==> src/rtl/ibuf_pkg.sv <==
// Shared types and sizing helpers for the ibuf loader.
// Provides the loader FSM state enum plus depth/counter-width functions.
package ibuf_pkg;

  typedef enum logic [1:0] {
    FILL,
    PAD,
    FULL
  } ibuf_ld_state_t;

  // Words per full ibuf buffer: two halves of fifo_length.
  function automatic int ibuf_depth(input int fl);
    return fl * 2;
  endfunction

  // Counter must reach DEPTH itself, hence DEPTH+1 codes.
  function automatic int ibuf_cnt_w(input int fl);
    return $clog2(fl * 2 + 1);
  endfunction

endpackage

==> src/rtl/ibuf_loader.sv <==
// Feeds ibuf from a valid/ready word stream, zero-padding short vectors.
// Ports: clk, rstn (sync low), i_valid/o_ready/i_data/i_last in,
//        o_ibuf_we/o_ibuf_data to ibuf, o_full out, i_consume from tile.
module ibuf_loader
  import ibuf_pkg::*;
#(
  parameter int datatype_size = 8,
  parameter int fifo_length   = 5
) (
  input  logic                     clk,
  input  logic                     rstn,
  input  logic                     i_valid,
  output logic                     o_ready,
  input  logic [datatype_size-1:0] i_data,
  input  logic                     i_last,
  output logic                     o_ibuf_we,
  output logic [datatype_size-1:0] o_ibuf_data,
  output logic                     o_full,
  input  logic                     i_consume
);

  localparam int DEPTH = ibuf_depth(fifo_length);
  localparam int CW    = ibuf_cnt_w(fifo_length);
  localparam logic [CW-1:0] LAST = CW'(DEPTH - 1);

  ibuf_ld_state_t state, state_d;
  logic [CW-1:0]  cnt, cnt_d;

  logic                     run_q;
  logic                     we_q;
  logic [datatype_size-1:0] data_q;
  logic                     full_q;

  logic accept;
  logic consume;

  assign accept  = i_valid && o_ready;
  // Only a buffer the tile has been told about can be consumed.
  assign consume = i_consume && full_q && (state == FULL);

  always_ff @(posedge clk) begin
    if (!rstn) begin
      state <= FILL;
      cnt   <= '0;
    end else begin
      state <= state_d;
      cnt   <= cnt_d;
    end
  end

  always_comb begin
    state_d = state;
    cnt_d   = cnt;
    unique case (state)
      FILL: begin
        if (accept) begin
          cnt_d = cnt + CW'(1);
          if (cnt == LAST) begin
            state_d = FULL;
          end else if (i_last) begin
            state_d = PAD;
          end
        end
      end
      PAD: begin
        cnt_d = cnt + CW'(1);
        if (cnt == LAST) begin
          state_d = FULL;
        end
      end
      FULL: begin
        if (consume) begin
          cnt_d   = '0;
          state_d = FILL;
        end
      end
      default: begin
        cnt_d   = '0;
        state_d = FILL;
      end
    endcase
  end

  // run_q keeps o_ready low through reset and for the release edge.
  always_comb begin
    o_ready = run_q && (state == FILL);
  end

  always_ff @(posedge clk) begin
    if (!rstn) begin
      run_q  <= 1'b0;
      we_q   <= 1'b0;
      data_q <= '0;
      full_q <= 1'b0;
    end else begin
      run_q  <= 1'b1;
      we_q   <= accept || (state == PAD);
      data_q <= accept ? i_data : '0;
      full_q <= (state == FULL) && !consume;
    end
  end

  assign o_ibuf_we   = we_q;
  assign o_ibuf_data = data_q;
  assign o_full      = full_q;

endmodule
==> config.mk <==
export PLATFORM = asap7
export DESIGN_NAME = ibuf_loader
export DESIGN_NICKNAME = d
export VERILOG_FILES = /design/src/rtl/ibuf_pkg.sv /design/src/rtl/ibuf_loader.sv
export SDC_FILE = /design/constraint.sdc
export NUM_CORES = 1
export LEC_CHECK = 0
export BUFFER_PORTS_ARGS = -buffer_cell BUFx2_ASAP7_75t_R
export CORE_MARGIN = 2.5
export CORE_UTILIZATION = 27
export CORNER = TC
export DETAILED_ROUTE_END_ITERATION = 8
export SLEW_MARGIN = 15
export SYNTH_ARGS = -nofsm -noshare
export SYNTH_HDL_FRONTEND = slang
export SYNTH_SLANG_ARGS = --single-unit
==> constraint.sdc <==
# times in ps, capacitances in fF
create_clock -name clk -period 240 [get_ports clk]
set_input_delay 12 -clock clk [delete_from_list [all_inputs] [get_ports clk]]
set_output_delay 12 -clock clk [all_outputs]
set_load 2 [all_outputs]
---- After elaboration in Yosys (flattened, before gate mapping) ----
Cells that the tools add are included.
storage, ports and cells
  flip-flop bits (word level) ............. 17
  output and inout bits ................... 11
  word-level logic and storage cells ...... 35
operators by class
  $add $sub $neg .......................... 1
  eq/ne operators ......................... 7
  mux-type cells .......................... 10
  reductions and logical operators ........ 11
operators with widths
  operator                                                         number
  4-bit case mux with 3 select lines                               1
  2-bit two-way mux                                                5
  4-bit two-way mux                                                2
  2-bit inequality test, second input constant                     3
  2-bit case mux with 3 select lines                               1
  1-bit logical AND                                                5
  4-bit by 1-bit adder with 4-bit output, second input constant    1
  4-bit == test, second input constant                             1
  2-bit AND reduction                                              2
  4-bit AND reduction                                              1
  3-bit inequality test, second input constant                     1
  2-bit by 1-bit == test with 1-bit output, second input constant  1
  2-bit == test, second input constant                             1
  2-bit logical NOT                                                1
  1-bit logical NOT                                                1
  1-bit logical OR                                                 1
  1-bit two-way mux                                                1

---- Depth between registers and ports, before layout ----
Gate-level depths: netlist of the first run.
  depth in word-level cells ............... 5
  mapped depth ............................ 4
  depth with buffers taken out ............ 4

---- Worst setup path before layout of the first run ----
Ideal clock, no wire load.
  kind .................................... reg2reg
  start ................................... reg state[0]
  end ..................................... reg cnt[3]
  library setup time ...................... 20.1 ps
  arrival ................................. 177.1 ps
  required time ........................... 219.9 ps
  slack ................................... 42.8 ps
  stages on the path, launching flop included .. 5
  buffers on the path ..................... 0
  cells stage by stage .................... DFFHQNx1 > INVx1 > AO21x1 > AND5x1 > OA211x2
between the ends
  cells in the longest elaborated chain, start to end .. 5
ends and longest elaborated chain
  what                             RTL line                              RTL
  start: declaration               ibuf_loader.sv:26                     ibuf_ld_state_t state, state_d;
  start signal: assignment         ibuf_loader.sv:46                     state <= state_d;
  2-bit logical NOT                ibuf_loader.sv:54, ibuf_loader.sv:86
  1-bit logical AND                ibuf_loader.sv:86                     o_ready = run_q && (state == FILL);
  1-bit logical AND                ibuf_loader.sv:37                     assign accept = i_valid && o_ready;
  2-bit inequality test (no line)  n/a
  2-bit AND reduction (no line)    n/a
  end signal: assignment           ibuf_loader.sv:47                     cnt <= cnt_d;
  end: declaration                 ibuf_loader.sv:27                     logic [CW-1:0] cnt, cnt_d;
Parallel ways exist; a longest one is shown, timed or not.
A chain may end at the register's enable or synchronous reset.

---- Worst setup path after layout of the first run ----
  start ................................... reg state[0]
  end ..................................... reg cnt[2]
Same word-level chain as after synthesis.

==> results by group, run 1 <==
Timing
  – Time the final worst path needs with I/O delays and setup: 210 ps
  – Number of slew-limit violations in the final report: 0
  – Fmax: about 4800 MHz
  – Unrepaired setup endpoints after global routing: false
  – Final-layout setup total negative slack: 0 ps
  – Worst slew margin relative to its limit: 0.733
  – Endpoints failing setup: 0
  – Actual transition at the worst max-transition pin: 85.4 ps
  – Fin crit share: 0.876
  – Total count of hold-check failures in the final report: 0
  – Maximum clock skew at final layout: 3.31 ps

Setup path
  – Critical path required time: roughly 280 ps
  – Worst Path Class, Setup: reg -> reg
  – CP Data Arrival Time: 254 ps
  – Cells traversed along the worst timing path: INVx1, AOI211x1, OA211x2, OR3x1
  – Biggest cell delay along the critical path: 69 ps
  – Top Family by Delay on Critical Path: compound AO/OA/AOI/OAI gates
  – Buffers and inverters on the worst path: 1
  – Slowest CP cell: DFFHQNx1_ASAP7_75t_R
  – Startpoint of the worst setup timing path: state[0]
  – Capturing element type of the critical path: flop
  – CP startpoint kind: flop
  – R2r startpoint: state[0]
  – Worst Path Max Fanout: 8

Layout
  – Ratio of cells with drive above 1 in the final layout: 0.556
  – Number of diodes added for antenna fixing: 0
  – Signed area change from the synthesized netlist to the final layout: 46.1%
  – Post-layout nets: about 140
  – Top library cells by usage in the layout, fill and taps aside: BUFx2_ASAP7_75t_R (45), INVx1_ASAP7_75t_R (18), DFFHQNx1_ASAP7_75t_R (17)
  – Commonest non-fill, non-tap cell in the layout: BUFx2_ASAP7_75t_R

Global routing
  – Global-route wire length before repair: 348 um
  – Tot GR Track Use: 0.0227
  – Largest net degree at the start of global routing: 14
  – Vias in the first global route: 764
  – Aggregate global routing overflow: 0

Route
  – Routed wirelength normalized by instance count: around 1.3 um
  – # DRC: 0
  – Ratio of routed vias to standard cells: 4.77
  – Routed wire length: between 200 and 250 um
  – Iteration-0 DRC count of the detailed router: 9
  – Via count: 792
  – Final ANT Viol Nets: 0
  – Detailed Routing Iterations Pass 1: 2

Clock tree
  – Worst-case clock buffer depth: 2
  – Clock-pin slew reported for the worst setup and hold paths after clock tree synthesis: 30 ps
  – Clock insertion delay at the later pin of the skew report: 45 ps
  – Number of hold-repair buffers added at the cts stage: 19
  – CTS resizes: 0
  – TritonCTS buffer count: 3
  – Clock net sink count: 17
  – TritonCTS clock tree: built
  – Postcts setup bufs: 0
  – Clock root cell: BUFx2_ASAP7_75t_R
  – Count of H-tree levels built during CTS: 1

Synth
  – Nets in the synthesized netlist: 92
  – Proportion of netlist area held by the largest area contributor: 0.491
  – Mean Syn Cell Area: 0.128 um2
  – Syn. warnings: 1
  – Area contributors post-synth: DFFHQNx1_ASAP7_75t_R (49%), AND2x2_ASAP7_75t_R (11%), INVx1_ASAP7_75t_R (7.8%), OA211x2_ASAP7_75t_R (6.9%), AND3x1_ASAP7_75t_R (4.3%)
  – Cell type with the highest aggregate area in the netlist: DFFHQNx1_ASAP7_75t_R
  – Adder and majority cell fraction of the synthesized area: 0
  – Complex-gate fraction of the synthesized area: 0.147
  – Seq/Total Area, Yosys: 0.491
  – Simple logic cell fraction of the synthesized area: 0.260
  – Post-Synthesis Cells: a little under 80
  – Fraction of synthesized cell area in xor and xnor cells: 0
  – Yosys cell types: 18
  – Synth Register Bits: 17
  – Combinational family with the most area after synthesis: simple AND/OR/NAND/NOR gates
  – Cell area after synthesis: 10.1 um2

Placement
  – Half-perimeter wire length after detailed placement: approximately 170 um
  – Number of port buffers: 23
  – Global placer's final weighted congestion: 0.475

Floorplanning
  – Area of the core region: 34.3 um2
  – Effective utilization at floorplan: 0.294
  – Die Height: 11.1 um
  – Area enclosed by the die boundary: roughly 120 um2
  – Die width: 11.1 um
  – Num rows: 21
  – Number of placed I/O pins: 24

Power and ir drop
  – Total Power Consumption: about 170 uW
  – Power per standard cell area: 11,600 nW/um2
  – Max VDD drop: 3.51 mV
  – Leak Pwr: ~0.013 uW

Min path
  – Hold crit path type: in -> reg
  – Worst hold start: i_valid

Status
  – Outcome: complete, no violations

Job
  – Max-cap violations: 0
logic make-up after synthesis:
kind of cell	count (synthesis)
buffers and inverters	21
and+or+nand+nor	29
DFF	17
AOI/OAI and AO/OA	12
synthesized netlist by cell type (all sizes together):
library cell / n
BUF: 2
OR4: 2
AO32: 1
OA21: 2
AND2: 13
AO21: 1
AOI211: 1
OA211: 6
NOR2: 1
INV: 19
NAND2: 1
AND5: 1
DFFHQN: 17
AND3: 5
AOI221: 1
OR3: 4
AND4: 2
per-stage QoR:
step | instances | hold slack, ps | cell area, um2 | util | setup WS, ps
6_report | 166 | 13.7 | 14.7 | 0.430 | 29.8
3_3_place_gp | 143 | 33.4 | 12.9 | 0.377 | 35.7
3_5_place_dp | 143 | 33.8 | 12.9 | 0.377 | 33.5
2_1_floorplan | 79 | 1.39 | 10.1 | - | 42.8
4_1_cts | 166 | 11.2 | 14.7 | 0.430 | 33.0
5_1_grt | 166 | 10.8 | 14.7 | 0.430 | 24.4
sequential cells by signal, summed over array words and instances, names as in the netlist:
name / count
o_ibuf_we: 1
o_ibuf_data: 8
run_q: 1
cnt: 4
o_full: 1
state: 2
cell type report:
class / count / area, um2
fillers: 169 / 19.6
clock buffers: 4 / 0.423
repair buffers: 43 / 3.15
inverters: 19 / 0.875
multi-input cells: 41 / 4.11
flip-flops and latches: 17 / 4.96
well taps: 42 / 1.22
per-layer routing:
metal	part of all wire	wire (um)	GRT usage	vias up
M1	-	-	-	348
M2	0.46	100	0.0509	392
M3	0.35	77	0.0332	40
M4	0.097	21	0.0159	12
M5	0.074	16	0.0136	0
M6	0	0	0	0
M7	0	0	0	-
power breakdown:
part	switching, uW	leakage (uW)	internal [uW]
logic	10.7	0.00881	14.5
clock network	27.0	0.000512	30.3
registers	2.15	0.00377	86.9
total	39.9	0.0131	132
worst register-to-register path, stage by stage (launching register included):
cell	delay (ps)
DFFHQNx1_ASAP7_75t_R	69
INVx1_ASAP7_75t_R	25
AOI211x1_ASAP7_75t_R	33
OA211x2_ASAP7_75t_R	52
OR3x1_ASAP7_75t_R	29
path summary, 6_finish.rpt:
path	to	slack, ps	depth (start not counted)
setup / recovery	cnt[2]	30	4
hold / removal	o_ibuf_we	14	3
setup reg to reg	cnt[2]	30	4
hold reg to reg	state[0]	66	1
No activity file was read; power rests on OpenSTA's default activity.
==> inputs of run 2 (changes only) <==
Settings changed: PLACE_DENSITY set to 0.57.
==> run 2 against run 1 <==
Die area is the same. Total power shrank 0.58%. Clock skew grew 0.23 ps. Sequential share of layout area is the same. Non-clock buffer count is the same. Via count shrank 0.51%. Flip-flop and latch count is the same. Critical endpoint unchanged. Final cell count is the same. Fmax grew 0.67%. Register-to-register slack is essentially flat.
==> results by group, run 2 (synthesis gave the netlist of run 1 again) <==
Setup path
  – Biggest cell delay along the critical path: approximately 70 ps
  – Startpoint of the worst setup timing path: state[0]
  – Capturing element type of the critical path: flop
  – Slowest CP cell: DFFHQNx1_ASAP7_75t_R
  – Buffers and inverters on the worst path: 1
  – Critical path required time: 282 ps
  – R2r startpoint: state[0]
  – CP startpoint kind: flop
  – Cells traversed along the worst timing path: INVx1, AOI211x1, OA211x2, OR3x1
  – CP Data Arrival Time: between 200 and 300 ps
  – Worst Path Class, Setup: reg -> reg
  – Top Family by Delay on Critical Path: compound AO/OA/AOI/OAI gates
  – Flop2flop setup slack: 31 ps
  – Worst Path Max Fanout: 8

Clock tree
  – Clock-pin slew reported for the worst setup and hold paths after clock tree synthesis: 29 ps
  – Clock net sink count: 17
  – Count of H-tree levels built during CTS: 1
  – TritonCTS clock tree: built
  – Worst-case clock buffer depth: 2
  – Clock root cell: BUFx2_ASAP7_75t_R
  – TritonCTS buffer count: 3
  – Clock insertion delay at the later pin of the skew report: 44 ps

Timing
  – Time the final worst path needs with I/O delays and setup: around 210 ps
  – Maximum clock skew at final layout: 3.54 ps
  – Final-layout setup total negative slack: 0 ps
  – Hold slack final: 15.5 ps
  – Unrepaired setup endpoints after global routing: false
  – Fin crit share: 0.870
  – Worst slew margin relative to its limit: 0.737
  – Fmax: roughly 4800 MHz
  – Number of slew-limit violations in the final report: 0
  – Total count of hold-check failures in the final report: 0
  – Actual transition at the worst max-transition pin: 84.3 ps
  – Endpoints failing setup: 0

Route
  – Detailed Routing Iterations Pass 1: 3
  – Routed wirelength normalized by instance count: 1.36 um
  – Iteration-0 DRC count of the detailed router: 32
  – Final ANT Viol Nets: 0
  – Routed wire length: 226 um
  – Ratio of routed vias to standard cells: 4.75
  – Via count: between 700 and 800
  – # DRC: 0

Floorplanning
  – Num rows: 21
  – Number of placed I/O pins: 24
  – Area enclosed by the die boundary: 123 um2
  – Die Height: ~11 um
  – Die width: 11.1 um
  – Area of the core region: 34.3 um2
  – Effective utilization at floorplan: 0.294

Layout
  – Commonest non-fill, non-tap cell in the layout: BUFx2_ASAP7_75t_R
  – Number of flip-flops under the largest register name: 8
  – Number of diodes added for antenna fixing: 0
  – Ratio of cells with drive above 1 in the final layout: 0.556
  – Signed area change from the synthesized netlist to the final layout: 46.1%
  – Post-layout nets: ~140
  – Top library cells by usage in the layout, fill and taps aside: BUFx2_ASAP7_75t_R (45), INVx1_ASAP7_75t_R (18), DFFHQNx1_ASAP7_75t_R (17)

Global routing
  – Largest net degree at the start of global routing: 14
  – Vias in the first global route: between 700 and 800
  – Tot GR Track Use: 0.0223
  – Aggregate global routing overflow: 0
  – Global-route wire length before repair: 357 um

Power and ir drop
  – Cell internal power dissipation: 132 uW
  – Total net switching power: 38.9 uW
  – Combinational Power Share: 0.148
  – Share of total power in sequential cells: 0.522
  – Power per standard cell area: 11,600 nW/um2
  – Switching Share: 0.228
  – Leak Pwr: approximately 0.013 uW
  – Share of power burned in the clock network: 0.329
  – Max VDD drop: 2.94 mV

Placement
  – Half-perimeter wire length after detailed placement: approximately 180 um
  – Global placer's final weighted congestion: 0.492
  – Number of port buffers: 23

Min path
  – Worst hold start: rstn
  – Hold crit path type: in -> reg

Status
  – Outcome: complete, no violations

Job
  – Max-cap violations: 0
## run 2: cell counts in the layout (fill, tap and decap cells not counted)
No cell type changed its count.
## run 2: worst min-delay path, cell delays in order
cell and delay (ps):
BUFx2_ASAP7_75t_R 15, BUFx2_ASAP7_75t_R 29, AND3x1_ASAP7_75t_R 21
## run 2: power by group through the flow
stage	Clock, uW	Combinational (uW)	Sequential [uW]
final	56.2	25.3	89.1
after global routing	61.0	26.7	89.2
after CTS	58.1	25.6	89.1
after detailed placement	0	20.3	92.7
after global placement	0	20.3	92.7
after floorplan	0	13.5	92.4
## run 2: cell type report
class                      instances  area [um2]
timing repair buffer              43        3.15
inverter                          19       0.875
multi-input combinational         41        4.11
sequential                        17        4.96
clock buffer                       4       0.423
fill                             180        19.6
tap                               42        1.22
## run 2: final timing paths
path / endpoint / cells past startpoint
max reg2reg: cnt[2] / 4
min reg2reg: state[0] / 1
min: o_ibuf_we / 3
max: cnt[2] / 4
## run 2: metal layers
metal,GRT usage,vias to the layer above,wire length (um),part of all wire
M5,0.00364,0,4,0.018
M3,0.0372,42,92,0.41
M2,0.0515,393,104,0.46
M4,0.0172,5,25,0.11
M1,-,348,-,-
M7,0,-,0,0
M6,0,0,0,0
## run 2: stage by stage
stage          total power (uW)  cell area, um2  instances  worst slack [ps]  utilization
2_1_floorplan               106            10.1         79              42.8            -
3_3_place_gp                113            12.9        143              34.2        0.377
3_5_place_dp                113            12.9        143              32.8        0.377
4_1_cts                     173            14.7        166              32.5        0.430
5_1_grt                     177            14.7        166              25.2        0.430
6_report                    171            14.7        166              31.2        0.430
## run 2: timing repair
| action | in CTS | in global routing |
|---|---|---|
| hold endpoints to repair | 12 | 0 |
| setup buffers | 0 | 0 |
| resized for setup | 0 | 0 |
| hold buffers | 19 | 0 |
==> inputs of run 3 (changes only) <==
Settings changed: BUFFER_PORTS_ARGS -buffer_cell BUFx2_ASAP7_75t_R to -buffer_cell BUFx4_ASAP7_75t_R, PLACE_DENSITY 0.57 to unset, PLACE_DENSITY_LB_ADDON set to 0.3, SKIP_LAST_GASP set to 1.
==> run 3 against run 2 <==
Via count down 6.0%. Total power up 0.59%. Critical path type unchanged. First-iteration DRC count fell by 44%. Clock skew down 0.16 ps. Sequential share of layout area hardly changed. Hold slack worse by 8.3 ps. Fmax up 0.30%. Non-clock buffer count is 9 lower. Global-route usage down 0.12 points. Wire length down 6.6%.
==> results by group, run 3 (synthesis gave the netlist of run 1 again) <==
Timing
  – Maximum clock skew at final layout: 3.38 ps
  – Fin crit share: 0.867
  – Worst slew margin relative to its limit: 0.740
  – Endpoints failing setup: 0
  – Time the final worst path needs with I/O delays and setup: approximately 210 ps
  – Total count of hold-check failures in the final report: 0
  – Fmax: 4800 MHz
  – Actual transition at the worst max-transition pin: 83.3 ps
  – Number of slew-limit violations in the final report: 0
  – Unrepaired setup endpoints after global routing: false
  – Final-layout setup total negative slack: 0 ps

Setup path
  – Cells traversed along the worst timing path: INVx1, AOI211x1, OA211x2, OR3x1
  – Critical path required time: 283 ps
  – Slowest CP cell: DFFHQNx1_ASAP7_75t_R
  – Worst Path Class, Setup: reg -> reg
  – Worst Path Max Fanout: 8
  – Flop2flop setup slack: 32 ps
  – R2r startpoint: state[0]
  – Worst reg-to-reg path cell count: 4
  – Endpoint of the worst register-to-register path: cnt[2]
  – CP startpoint kind: flop
  – Biggest cell delay along the critical path: 69 ps
  – Capturing element type of the critical path: flop
  – CP Data Arrival Time: 251 ps

Layout
  – Final-layout fill cell count: 179
  – Ratio of cells with drive above 1 in the final layout: 0.522
  – Post-layout nets: between 100 and 150
  – Commonest non-fill, non-tap cell in the layout: BUFx4_ASAP7_75t_R
  – Top library cells by usage in the layout, fill and taps aside: BUFx4_ASAP7_75t_R (23), INVx1_ASAP7_75t_R (18), DFFHQNx1_ASAP7_75t_R (17)
  – Signed area change from the synthesized netlist to the final layout: 46.2%
  – Non-filler cells in the finished layout: 157
  – Number of flip-flops under the largest register name: 8
  – Number of diodes added for antenna fixing: 0

Job
  – Max-cap violations: 0

Route
  – Routed wire length: 211 um
  – Iteration-0 DRC count of the detailed router: 18
  – Routed wirelength normalized by instance count: roughly 1.3 um
  – Detailed Routing Iterations Pass 1: 4
  – WL M3: 74 um
  – Ratio of routed vias to standard cells: 4.72
  – # DRC: 0
  – Wire length on M4: 32 um
  – M2 layer wirelength in the final routing: about 95 um
  – Final ANT Viol Nets: 0
  – Via count: roughly 740

Clock tree
  – TritonCTS clock tree: built
  – Clock-pin slew reported for the worst setup and hold paths after clock tree synthesis: 30 ps
  – Count of H-tree levels built during CTS: 1
  – Worst-case clock buffer depth: 2
  – Clock net sink count: 17
  – Clock insertion delay at the later pin of the skew report: 45 ps
  – TritonCTS buffer count: 3
  – Clock root cell: BUFx2_ASAP7_75t_R

Power and ir drop
  – Power per standard cell area: approximately 12,000 nW/um2
  – Total Power Consumption: 172 uW
  – Leak Pwr: 0.0140 uW
  – Max VDD drop: 3.20 mV

Floorplanning
  – Effective utilization at floorplan: 0.294
  – Die Height: between 10 and 15 um
  – Area of the core region: 34.3 um2
  – Area enclosed by the die boundary: 123 um2
  – Number of placed I/O pins: 24
  – Die width: around 11 um
  – Num rows: 21

Placement
  – Half-perimeter wire length after detailed placement: 176 um
  – Number of port buffers: 23
  – Cell count after placement: about 140
  – Global placer's final weighted congestion: 0.483

Min path
  – Hold crit path type: in -> reg
  – Cell depth of the worst min-delay path: 3
  – Worst hold start: i_data[2]
  – Worst min-delay path endpoint: o_ibuf_data[2]

Global routing
  – Largest net degree at the start of global routing: 14
  – Global-route wire length before repair: 327 um
  – Aggregate global routing overflow: 0
  – Vias in the first global route: 677
  – Tot GR Track Use: 0.0210

Status
  – Outcome: complete, no violations
==> run 3: cell types whose count changed in the layout (fill, tap and decap cells not counted) <==
cell / delta
BUFx4_ASAP7_75t_R: +23
BUFx2_ASAP7_75t_R: -32
==> run 3: timing repair <==
action / CTS / global route
hold buffers: 10 / 0
endpoints found under the hold margin: 11 / 0
setup buffers: 0 / 0
setup endpoints to repair: 0 / 0
gates resized for setup: 0 / 0
==> run 3: metrics by stage <==
step / setup slack (ps) / hold slack (ps) / utilization / cell area [um2]
4_1_cts: 33.5 / 5.70 / 0.430 / 14.8
2_1_floorplan: 42.8 / 1.39 / - / 10.1
5_1_grt: 25.0 / 3.78 / 0.430 / 14.8
6_report: 31.9 / 7.22 / 0.430 / 14.8
3_3_place_gp: 35.8 / 35.0 / 0.397 / 13.6
3_5_place_dp: 34.5 / 34.9 / 0.397 / 13.6
==> run 3: final cells by class <==
type	count	area, um2	area share
flip-flops and latches	17	4.96	0.336
inverters	19	0.875	0.0593
repair buffers	34	3.16	0.214
multi-input cells	41	4.11	0.279
well taps	42	1.22	0.0830
clock buffers	4	0.423	0.0287
==> run 3: per-layer routing <==
metal / GRT usage / part of all wire / vias up
M4: 0.0185 / 0.15 / 9
M3: 0.0310 / 0.35 / 48
M5: 0.00663 / 0.047 / 0
M7: 0 / 0 / -
M6: 0 / 0 / 0
M2: 0.0486 / 0.45 / 354
M1: - / - / 330
==> run 3: critical path: cells and delay by family (launching register included) <==
family | cells | cell delay [ps]
compound gates | 2 | 83
flops | 1 | 69
buf+inv | 1 | 25
simple gates | 1 | 29
==> run 3: worst max path at each step <==
stage,start,end,slack [ps],depth (start not counted)
after global routing,state[0],cnt[2],25,4
after detailed placement,state[0],cnt[3],34,4
after CTS,state[0],cnt[2],34,4
final,state[0],cnt[2],32,4
after global placement,state[0],cnt[3],36,4
after floorplan,state[0],cnt[3],43,4
==> run 3: report_power, final <==
part | switching (uW) | total, uW | internal, uW
combinational | 10.1 | 25.9 | 15.7
clock | 26.3 | 56.6 | 30.3
sequential | 2.23 | 89.1 | 86.9
total | 38.7 | 172 | 133
